### src/rtl/stack_cpu_core_if.sv
// Unified 32x8 memory bus between the stack CPU core (master) and its memory (slave).
interface stack_cpu_core_if;
  logic [4:0] address;
  logic       write_enable;
  logic [7:0] write_data;
  logic [7:0] read_data;

  modport master (output address, output write_enable, output write_data, input read_data);
  modport slave  (input address, input write_enable, input write_data, output read_data);
endinterface

### src/rtl/stack_cpu_core.sv
// Multi-cycle 8-bit stack-machine core (FETCH/DECODE/EXEC) mastering a 32x8 unified memory.
// Defining STACK_FAULT_EN adds overflow/underflow detection with a sticky fault and HALT state.
module stack_cpu_core #(
  parameter int STACK_DEPTH = 8
) (
  input  logic                         clk,
  input  logic                         rst,
  stack_cpu_core_if.master             bus,
  output logic [4:0]                   pc,
  output logic [7:0]                   tos,
  output logic [$clog2(STACK_DEPTH):0] sp,
  output logic                         fault
);

  localparam int IW  = $clog2(STACK_DEPTH);
  localparam int SPW = IW + 1;

  localparam logic [2:0] OP_ADD  = 3'b000;
  localparam logic [2:0] OP_SUB  = 3'b001;
  localparam logic [2:0] OP_AND  = 3'b010;
  localparam logic [2:0] OP_NOT  = 3'b011;
  localparam logic [2:0] OP_PUSH = 3'b100;
  localparam logic [2:0] OP_POP  = 3'b101;
  localparam logic [2:0] OP_JMP  = 3'b110;
  localparam logic [2:0] OP_JZ   = 3'b111;

`ifdef STACK_FAULT_EN
  typedef enum logic [1:0] {FETCH, DECODE, EXEC, HALT} state_t;
`else
  typedef enum logic [1:0] {FETCH, DECODE, EXEC} state_t;
`endif

  state_t         state;
  state_t         state_next;
  logic [7:0]     ir;
  logic [7:0]     stack [STACK_DEPTH];
  logic [2:0]     op;
  logic [4:0]     target;
  logic [IW-1:0]  sp_idx;
  logic [IW-1:0]  tos_idx;
  logic [IW-1:0]  nos_idx;
  logic [7:0]     tos_raw;
  logic [7:0]     nos_raw;
  logic [7:0]     alu_result;
  logic [SPW-1:0] sp_inc;
  logic [SPW-1:0] sp_dec;
  logic           stack_fault;

  assign op      = ir[7:5];
  assign target  = ir[4:0];
  assign sp_idx  = sp[IW-1:0];
  assign tos_idx = sp_idx - IW'(1);
  assign nos_idx = sp_idx - IW'(2);
  assign tos_raw = stack[tos_idx];
  assign nos_raw = stack[nos_idx];
  assign tos     = (sp == '0) ? 8'h00 : tos_raw;

  // Without fault checking the pointer wraps mod STACK_DEPTH; with it, sp may legally reach STACK_DEPTH.
`ifdef STACK_FAULT_EN
  assign sp_inc = sp + SPW'(1);
  assign sp_dec = sp - SPW'(1);

  always_comb begin
    stack_fault = 1'b0;
    case (op)
      OP_ADD, OP_SUB, OP_AND: stack_fault = (sp < SPW'(2));
      OP_NOT, OP_POP, OP_JZ:  stack_fault = (sp == '0);
      OP_PUSH:                stack_fault = (sp == SPW'(STACK_DEPTH));
      default:                stack_fault = 1'b0;
    endcase
  end
`else
  assign sp_inc      = {1'b0, sp_idx + IW'(1)};
  assign sp_dec      = {1'b0, sp_idx - IW'(1)};
  assign stack_fault = 1'b0;
  assign fault       = 1'b0;
`endif

  always_comb begin
    case (op)
      OP_SUB:  alu_result = nos_raw - tos_raw;
      OP_AND:  alu_result = nos_raw & tos_raw;
      default: alu_result = nos_raw + tos_raw;
    endcase
  end

  always_ff @(posedge clk or posedge rst) begin
    if (rst) state <= FETCH;
    else     state <= state_next;
  end

  // Bus outputs decode only registered state and ir, so write_enable holds steady across the negedge.
  always_comb begin
    state_next       = state;
    bus.address      = target;
    bus.write_enable = 1'b0;
    bus.write_data   = 8'h00;
    case (state)
      FETCH: begin
        bus.address = pc;
        state_next  = DECODE;
      end
`ifdef STACK_FAULT_EN
      DECODE: state_next = stack_fault ? HALT : EXEC;
      HALT:   state_next = HALT;
`else
      DECODE: state_next = EXEC;
`endif
      EXEC: begin
        state_next = FETCH;
        if (op == OP_POP) begin
          bus.write_enable = 1'b1;
          bus.write_data   = tos_raw;
        end
      end
      default: state_next = FETCH;
    endcase
  end

  always_ff @(posedge clk or posedge rst) begin
    if (rst) begin
      pc <= 5'd0;
      ir <= 8'h00;
      sp <= '0;
`ifdef STACK_FAULT_EN
      fault <= 1'b0;
`endif
      for (int i = 0; i < STACK_DEPTH; i++) stack[i] <= 8'h00;
    end else begin
      case (state)
        FETCH: begin
          ir <= bus.read_data;
          pc <= pc + 5'd1;
        end
`ifdef STACK_FAULT_EN
        DECODE: if (stack_fault) fault <= 1'b1;
`endif
        EXEC: begin
          case (op)
            OP_ADD, OP_SUB, OP_AND: begin
              stack[nos_idx] <= alu_result;
              sp             <= sp_dec;
            end
            OP_NOT: stack[tos_idx] <= ~tos_raw;
            OP_PUSH: begin
              stack[sp_idx] <= bus.read_data;
              sp            <= sp_inc;
            end
            OP_POP: sp <= sp_dec;
            OP_JMP: pc <= target;
            OP_JZ:  if (tos_raw == 8'h00) pc <= target;
            default: ;
          endcase
        end
        default: ;
      endcase
    end
  end

endmodule

### src/flat_wrapper.sv
// flat-port wrapper written by rule: the top's interface ports become plain ports
module stack_cpu_core_flat 
#(
  parameter int STACK_DEPTH = 8
)
  (clk, rst, pc, tos, sp, fault, bus_address, bus_write_enable, bus_write_data, bus_read_data);
  stack_cpu_core_if bus_i ();
  input  logic clk;
  input  logic rst;
  output logic [4:0] pc;
  output logic [7:0] tos;
  output logic [$clog2(STACK_DEPTH):0] sp;
  output logic fault;
  output wire logic [$bits(bus_i.address)-1:0] bus_address;
  output wire logic [$bits(bus_i.write_enable)-1:0] bus_write_enable;
  output wire logic [$bits(bus_i.write_data)-1:0] bus_write_data;
  input wire logic [$bits(bus_i.read_data)-1:0] bus_read_data;
  assign bus_address = bus_i.address;
  assign bus_write_enable = bus_i.write_enable;
  assign bus_write_data = bus_i.write_data;
  assign bus_i.read_data = bus_read_data;
  stack_cpu_core #(.STACK_DEPTH(STACK_DEPTH)) u_core (.clk(clk), .rst(rst), .bus(bus_i), .pc(pc), .tos(tos), .sp(sp), .fault(fault));
endmodule
### config.mk
export PLATFORM = ihp-sg13g2
export DESIGN_NAME = stack_cpu_core_flat
export DESIGN_NICKNAME = d
export VERILOG_FILES = /design/src/rtl/stack_cpu_core_if.sv /design/src/rtl/stack_cpu_core.sv /design/src/flat_wrapper.sv
export SDC_FILE = /design/constraint.sdc
export NUM_CORES = 1
export LEC_CHECK = 0
export BUFFER_PORTS_ARGS = -buffer_cell sg13g2_buf_2
export CAP_MARGIN = 15
export CORE_MARGIN = 20
export CORE_UTILIZATION = 45
export DETAILED_ROUTE_END_ITERATION = 8
export SLEW_MARGIN = 5
export SYNTH_ARGS = -nofsm -noshare
export SYNTH_HDL_FRONTEND = slang
export SYNTH_SLANG_ARGS = --single-unit
### constraint.sdc
create_clock -name clk -period 2.55 [get_ports clk]
set_clock_uncertainty 0.15 [all_clocks]
set_input_delay 0.51 -clock clk [delete_from_list [all_inputs] [get_ports clk]]
set_output_delay 0.51 -clock clk [all_outputs]
set_load 0.1 [all_outputs]
==> impl_metrics.yaml, run 1 <==
yosys:
  synth.top_cell.area_share: 0.267
  synth-seq-cells: 82
  yosysUniqueCellTypes: 37
  ys_seq_area_frac: 0.267
  avgSynthCellArea_um2: 13.3
  yosys_warnings: 1
  synthFlopType: "dfrbpq_1"
  netlist_instances: 1128
  syn-cell-area_mm2: 0.0151
  synth.largest_area_cell: "dfrbpq_1"
  ys_top_cells_by_area: "dfrbpq_1 27%, o21ai_1 9.5%, a221oi_1 9.3%"
hold_path:
  hp-class: "register to register"
route:
  via_per_inst: 7.26
  wirelength_um: 44100
  drc: 0
  dr_total_vias: 10000
  dr.pass1.iters: 5
  wire_per_inst_um: 32.0
  drt_iter0_markers: 949
  ant_nets: 0
grt:
  overflow: 0
  antenna_found_initial: 0
  first_global_vias: 9432
  grt_usage: 0.118
  grt_max_degree: 17
  grt_first_pass_wirelength_um: 66800
setup_path:
  crit_top_cell: "a221oi_1"
  critical_path.endpoint: "u_core.stack[15]$_DFFE_PP0P_"
  max_stage_delay_ps: 260
  r2r_slack_ps: -200
  cp.required_ps: 2540
  slowest_stage: "mux4_1"
  critPathKind: "register to register"
  cp_max_fo: 8
  cp-start-kind: "register"
  cp.depth: 17
  r2r_end: "u_core.stack[15]$_DFFE_PP0P_"
  worstRegToRegCells: 17
  startpoint: "u_core.sp[1]$_DFFE_PP0P_"
  cp_cell_sequence: "buf_8, buf_16, mux4_1, and3_1, a21o_1, buf_1, a21oi_2, a21oi_1, nand3b_1, buf_4, buf_2, nor3_1, a221oi_1, a221oi_1, a221oi_1, and3_2, a221oi_1"
  r2r-start: "u_core.sp[1]$_DFFE_PP0P_"
  end_kind: "register"
  critPathBufInv: 5
  cp.arrival_ps: 2740
  cp_top_family: "compound AO/OA/AOI/OAI gates"
sta:
  final_max_slew_viol_count: 0
  max_clock_freq_mhz: 363
  fin_crit_ps: 2750
  slew_headroom: 0.756
  rsz0062_at_grt: "yes"
  setup-tns-final_ps: -2970
  holdWs_ps: 156
  tightest_slew_ps: 612
  timing_hold_violations_final: 0
  layout_setup_ws_ps: -201
  finalCritPeriodShare: 1.08
  drv_fanout: 1
  setup_viol: 24
clock_tree:
  htree_levels: 4
  cts_hold_repair.buffers: 0
  insertion_delay_ps: 310
  clkSlewWorstSetupHoldPaths_ps: 30
  cts_buffers: 17
  clockRootBuffer: "buf_8"
  cts_tree: "done"
  cts.sinks: 82
  max-clock-path-buffers: 2
job:
  cap_violations: 0
final_layout:
  fin_nets: 1375
  final_common_cell: "buf_1"
  num_antenna_cells: 0
  final_cell_area_mm2: 0.0185
  drive_above_1_share: 0.126
  final_util: 0.570
  nFillCells: 1808
  layout_common_cells: "257 x buf_1, 157 x o21ai_1, 114 x nand2_1, 96 x a221oi_1, 80 x dfrbpq_1"
  syn2layout_area_growth_pct: 22.8
floorplanning:
  num_rows: 47
  die_h_um: 223
  start_util: 0.464
  die_area_mm2: 0.0497
  die_w_um: 223
  ios: 42
  n_tap_cell: 0
  coreArea_mm2: 0.0324
place:
  gp_congestion: 0.576
  placedInstanceArea_mm2: 0.0170
  port_buffers: 39
  dp_hpwl_um: 33900
status:
  violations: "fanout limit, setup timing"
  status: "complete, but fails checks"
-- Yosys cell counts (4+ instances only) --
master / number
a21o_1: 25
a21oi_1: 59
buf_2: 11
buf_1: 115
nand4_1: 5
nor2_1: 85
a22oi_1: 46
o21ai_1: 157
nor4_1: 8
nand2_2: 4
dfrbpq_1: 82
a21oi_2: 5
or2_1: 9
nand3b_1: 4
buf_4: 13
nand2b_1: 9
inv_1: 43
nand3_1: 26
a221oi_1: 96
and2_1: 46
buf_8: 6
mux4_1: 20
xnor2_1: 11
and3_1: 12
nor2b_1: 24
nor3_1: 15
mux2_1: 64
nand2_1: 116
-- repair_timing --
action | CTS | global route
hold endpoints to repair | 0 | 0
gates resized for setup | 16 | 53
endpoints found under the setup margin | 30 | 42
gates cloned | 0 | 0
pin swaps | 13 | 47
setup buffers | 16 | 27
-- registers in the layout (all words and copies together) (netlist names) --
name,count
u_core.stack,64
u_core.state,2
u_core.ir,8
u_core.pc,5
u_core.sp,3
-- worst reg2reg max path: stages (launching register included) --
cell and delay [ps]:
dfrbpq_2 210, buf_8 90, buf_16 80, mux4_1 270
and3_1 110, a21o_1 140, buf_1 90, a21oi_2 110
a21oi_1 130, nand3b_1 130, buf_4 100, buf_2 80
nor3_1 140, a221oi_1 160, a221oi_1 180, a221oi_1 70
and3_2 170, a221oi_1 160
-- final cells by class --
cell class                      count  area, um^2  area share
Clock buffer                       17         749      0.0405
Tie cell                            2        14.5    0.000785
Multi-Input combinational cell    856        9640       0.522
Inverter                           43         238      0.0129
Sequential cell                    82        4020       0.218
Timing Repair Buffer              363        3740       0.202
Clock inverter                     14        76.2     0.00412
-- layer usage --
metal	wire (um)	up-vias	GRT usage
Metal1	-	4657	-
Metal2	19600	4681	0.281
Metal3	19900	632	0.191
Metal4	4270	30	0.0103
Metal5	308	-	0.000852
-- cell families (layout without fill, tap and decap cells) --
family	Yosys count	in the layout	share of synthesized area
buffers and inverters	189	437	0.103
AO/OA/AOI/OAI	388	388	0.282
XOR/XNOR	12	12	0.0116
multiplexers	84	84	0.128
other	1	2	0.000482
AND/OR/NAND/NOR	372	372	0.209
flip-flops	82	82	0.267
-- worst min-delay path by stage --
| stage | from | end | cells past startpoint |
|---|---|---|---|
| floorplan | u_core.state[1]$_DFF_PP0_ | u_core.state[1]$_DFF_PP0_ | 1 |
| global placement | u_core.state[1]$_DFF_PP0_ | u_core.state[1]$_DFF_PP0_ | 1 |
| detailed placement | u_core.state[1]$_DFF_PP0_ | u_core.state[1]$_DFF_PP0_ | 1 |
| CTS | u_core.state[1]$_DFF_PP0_ | u_core.state[1]$_DFF_PP0_ | 1 |
| global route | u_core.state[1]$_DFF_PP0_ | u_core.state[1]$_DFF_PP0_ | 1 |
| finish | u_core.state[1]$_DFF_PP0_ | u_core.state[1]$_DFF_PP0_ | 1 |
-- metrics by stage --
| step | instances | worst slack (ps) |
|---|---|---|
| floorplan | 1129 | -408 |
| global placement | 1306 | -135 |
| detailed placement | 1306 | -193 |
| finish | 1377 | -201 |
| CTS | 1353 | -210 |
| global route | 1377 | -372 |
Power of run 1 is not shown: default switching activity piles up to over one toggle a cycle in this logic, so the estimate is an artifact.
==> run 2: changes to the inputs <==
==> constraint.sdc (replaced) <==
create_clock -name clk -period 3.6 [get_ports clk]
set_clock_uncertainty 0.15 [all_clocks]
set_input_delay 0.72 -clock clk [delete_from_list [all_inputs] [get_ports clk]]
set_output_delay 0.72 -clock clk [all_outputs]
set_load 0.1 [all_outputs]
==> impl_metrics.yaml, run 2 (synthesized netlist as in run 1, its figures left out) <==
status:
  status: "complete, but fails checks"
  violations: "fanout limit"
final_layout:
  syn2layout_area_growth_pct: 7.16
  drive_above_1_share: 0.0590
  largestRegisters: "u_core.stack x64, u_core.ir x8, u_core.pc x5"
  nFillCells: 1962
  final_common_cell: "o21ai_1"
  layout_common_cells: "157 x o21ai_1, 148 x buf_1, 116 x nand2_1, 96 x a221oi_1, 85 x nor2_1"
  num_antenna_cells: 0
  fin_nets: 1201
  largest-register: "u_core.stack"
  largest_reg_flops: 64
floorplanning:
  start_util: 0.464
  coreArea_mm2: 0.0324
  die_area_mm2: 0.0497
  die_h_um: 223
  ios: 42
  n_tap_cell: 0
  num_rows: 47
  die_w_um: 223
place:
  port_buffers: 39
  pre_cts_ws_ps: 304
  gp_congestion: 0.531
  dp_hpwl_um: 32000
sta:
  layout_setup_ws_ps: 256
  rsz0062_at_grt: "no"
  finalCritPeriodShare: 0.929
  fin_crit_ps: 3340
  timing_hold_violations_final: 0
  max_clock_freq_mhz: 299
  slew_headroom: 0.674
  drv_fanout: 1
  setup_viol: 0
  tightest_slew_ps: 816
  final_max_slew_viol_count: 0
  setup-tns-final_ps: 0
clock_tree:
  clockRootBuffer: "buf_8"
  cts_resized: 0
  insertion_delay_ps: 300
  cts.sinks: 82
  htree_levels: 4
  cts_buffers: 17
  clkSlewWorstSetupHoldPaths_ps: 30
  max-clock-path-buffers: 2
  cts_tree: "done"
  post-cts-setup-buffers: 0
  cts_hold_repair.buffers: 0
route:
  via_per_inst: 7.61
  wirelength_um: 41600
  ant_nets: 0
  dr.pass1.iters: 7
  wire_per_inst_um: 34.6
  dr_total_vias: 9160
  drt_iter0_markers: 868
  drc: 0
job:
  cap_violations: 0
setup_path:
  startpoint: "u_core.sp[1]$_DFFE_PP0P_"
  cp_cell_sequence: "buf_2, buf_1, buf_1, mux2_1, mux4_1, a221oi_1, nand2_1, a221oi_1, a221oi_1, and2_1, mux2_1, nor4_2, xnor2_1, a221oi_1, buf_1, a221oi_1"
  critPathKind: "register to register"
  r2r_end: "u_core.stack[14]$_DFFE_PP0P_"
  max_stage_delay_ps: 260
  r2r-start: "u_core.sp[1]$_DFFE_PP0P_"
  cp-start-kind: "register"
  r2r_slack_ps: 260
  cp.arrival_ps: 3360
  crit_top_cell: "a221oi_1"
  cp.required_ps: 3610
  cp_max_fo: 8
  end_kind: "register"
  worstRegToRegCells: 16
  slowest_stage: "buf_1"
hold_path:
  hp-start: "u_core.state[1]$_DFF_PP0_"
  whs_endpoint: "u_core.state[1]$_DFF_PP0_"
  whs_path_depth: 1
  hp-class: "register to register"
grt:
  grt_usage: 0.112
  antenna_found_initial: 0
  first_global_vias: 8757
  grt_first_pass_wirelength_um: 63100
  grt_max_degree: 17
  overflow: 0
[run 2: cell types whose count changed in the layout (fill, tap and decap cells not counted), moves of 5 or more]
cell	delta
a21oi_1	+8
a21oi_2	-8
buf_1	-109
buf_16	-14
buf_2	-25
buf_4	-9
buf_8	-17
nor2_1	+8
nor2_2	-8
nor4_1	+5
nor4_2	-5
[run 2: cell type report]
class	instances	area [um^2]	share of cell area
multi-input combinational	856	9480	0.588
timing repair buffer	189	1550	0.0964
inverter	43	234	0.0145
clock buffer	17	749	0.0465
tie	2	14.5	0.000900
clock inverter	14	76.2	0.00472
sequential	82	4020	0.249
[run 2: metrics by stage]
stage                     std cells   util  hold WS, ps  cell area, um^2
after detailed placement       1172  0.472          138            15300
after global placement         1172  0.472          129            15300
after floorplan                1129      -          112            15100
after CTS                      1203  0.498          147            16100
after global routing           1203  0.498          160            16100
final                          1203  0.498          142            16100
[run 2: routing by layer]
layer   vias to the layer above  global-route usage  wire length [um]
Metal1                     4308                   -                 -
Metal2                     4313               0.264             18700
Metal3                      521               0.183             19100
Metal4                       18             0.00705              3490
Metal5                        -            0.000781               253
[run 2: how the worst max path moves through the flow]
stage | cells after the start | end | slack [ps]
floorplan | 9 | bus_write_data[7] | 590
global placement | 16 | u_core.stack[54]$_DFFE_PP0P_ | 340
detailed placement | 16 | u_core.stack[14]$_DFFE_PP0P_ | 300
CTS | 16 | u_core.stack[14]$_DFFE_PP0P_ | 310
global route | 16 | u_core.stack[6]$_DFFE_PP0P_ | 40
finish | 16 | u_core.stack[14]$_DFFE_PP0P_ | 260
[run 2: worst max-delay path: cells and delay by family, from the launching register on]
family          cells  cell delay [ps]
xor+xnor            1              100
compound gates      5              860
buf+inv             4              830
simple gates        3              450
flops               1              250
mux                 3              560
Power of run 2 is left out for the same reason.
==> run 3: changes to the inputs <==
--- a/config.mk
+++ b/config.mk
@@ -5,7 +5,7 @@
 export SDC_FILE = /design/constraint.sdc
 export NUM_CORES = 1
 export LEC_CHECK = 0
-export BUFFER_PORTS_ARGS = -buffer_cell sg13g2_buf_2
+export BUFFER_PORTS_ARGS = -buffer_cell sg13g2_buf_1
 export CAP_MARGIN = 15
 export CORE_MARGIN = 20
 export CORE_UTILIZATION = 45
==> impl_metrics.yaml, run 3 (synthesized netlist as in run 1, its figures left out) <==
job:
  cap_violations: 0
clock_tree:
  cts_buffers: 17
  clockRootBuffer: "buf_8"
  cts_tree: "done"
  cts_hold_repair.buffers: 0
  insertion_delay_ps: 310
  cts.sinks: 82
  htree_levels: 4
  max-clock-path-buffers: 2
  clkSlewWorstSetupHoldPaths_ps: 30
sta:
  rsz0062_at_grt: "no"
  finalCritPeriodShare: 0.927
  timing_hold_violations_final: 0
  setup_viol: 0
  final_max_slew_viol_count: 0
  slew_headroom: 0.675
  drv_fanout: 1
  tightest_slew_ps: 814
  setup-tns-final_ps: 0
  max_clock_freq_mhz: 300
  fin_crit_ps: 3340
grt:
  antenna_found_initial: 0
  overflow: 0
  grt_max_degree: 17
  grt_first_pass_wirelength_um: 62300
  first_global_vias: 8648
  grt_usage: 0.110
route:
  wire_per_inst_um: 33.9
  dr.pass1.iters: 4
  dr_total_vias: 9158
  via_per_inst: 7.57
  drc: 0
  ant_nets: 0
  drt_iter0_markers: 793
  wirelength_um: 41000
setup_path:
  critPathKind: "register to register"
  end_kind: "register"
  cp.arrival_ps: 3350
  cp-start-kind: "register"
  cp_max_fo: 8
  cp.required_ps: 3610
floorplanning:
  die_w_um: 223
  die_h_um: 223
  die_area_mm2: 0.0497
  ios: 42
  start_util: 0.464
  n_tap_cell: 0
  coreArea_mm2: 0.0324
  num_rows: 47
final_layout:
  num_antenna_cells: 0
  largest-register: "u_core.stack"
  syn2layout_area_growth_pct: 7.45
  fin_nets: 1207
  layout_common_cells: "175 x buf_1, 157 x o21ai_1, 116 x nand2_1, 96 x a221oi_1, 85 x nor2_1"
  final_common_cell: "buf_1"
  largest_reg_flops: 64
  largestRegisters: "u_core.stack x64, u_core.ir x8, u_core.pc x5"
  drive_above_1_share: 0.0414
status:
  status: "complete, but fails checks"
  violations: "fanout limit"
place:
  gp_congestion: 0.513
  port_buffers: 39
  dp_hpwl_um: 31300
hold_path:
  hp-class: "register to register"
==> run 3: cell types whose count changed in the layout (fill, tap and decap cells not counted), sizes merged <==
cell	delta
buf	+6
==> run 3: per-layer routing <==
layer / routed length (um) / part of all wire / track usage / vias up
Metal1: - / - / - / 4324
Metal2: 18800 / 0.46 / 0.267 / 4365
Metal3: 18800 / 0.46 / 0.179 / 461
Metal4: 3320 / 0.081 / 0.00526 / 8
Metal5: 77 / 0.0019 / 0 / -
==> run 3: per-stage QoR <==
| step | setup WS, ps | utilization | instance area [um^2] | hold WS (ps) | std cells |
|---|---|---|---|---|---|
| final | 262 | 0.499 | 16200 | 145 | 1209 |
| after global routing | 36.0 | 0.499 | 16200 | 162 | 1209 |
| after CTS | 247 | 0.499 | 16200 | 143 | 1207 |
| after detailed placement | 246 | 0.473 | 15300 | 135 | 1176 |
| after global placement | 314 | 0.473 | 15300 | 127 | 1176 |
| after floorplan | 589 | - | 15100 | 112 | 1129 |
==> run 3: repair_timing <==
item	in CTS	in global routing
endpoints found under the setup margin	0	8
resized for setup	0	0
setup buffers	0	2
endpoints found under the hold margin	0	0
==> run 3: final timing paths <==
| check | from | to | slack (ps) | cells past startpoint |
|---|---|---|---|---|
| max | u_core.sp[1]$_DFFE_PP0P_ | u_core.stack[14]$_DFFE_PP0P_ | 260 | 15 |
| max reg2reg | u_core.sp[1]$_DFFE_PP0P_ | u_core.stack[14]$_DFFE_PP0P_ | 260 | 15 |
| min | u_core.state[1]$_DFF_PP0_ | u_core.state[1]$_DFF_PP0_ | 140 | 1 |
| min in group asynchronous | rst | u_core.stack[49]$_DFFE_PP0P_ | 590 | 2 |
| max in group asynchronous | rst | u_core.stack[14]$_DFFE_PP0P_ | 1860 | 5 |
| min reg2reg | u_core.state[1]$_DFF_PP0_ | u_core.state[1]$_DFF_PP0_ | 140 | 1 |
==> run 3: cell type report <==
type,count,area (um^2)
clock buffer,17,749
clock inverter,14,76.2
fill,1940,16200
inverter,43,234
multi-input combinational,856,9480
sequential,82,4020
tie,2,14.5
timing repair buffer,195,1600
==> run 3: critical path, cell delays in order, from the launching register on <==
cell and delay [ps]:
dfrbpq_1 300, buf_2 200, or3_1 200, buf_1 200, and3_1 160, a21oi_1 100, and4_1 150, or4_1 270
a221oi_1 280, and2_1 220, mux2_1 200, nor4_2 170, xnor2_1 110, a221oi_1 210, buf_1 220, a221oi_1 100
Power of run 3 is left out for the same reason.
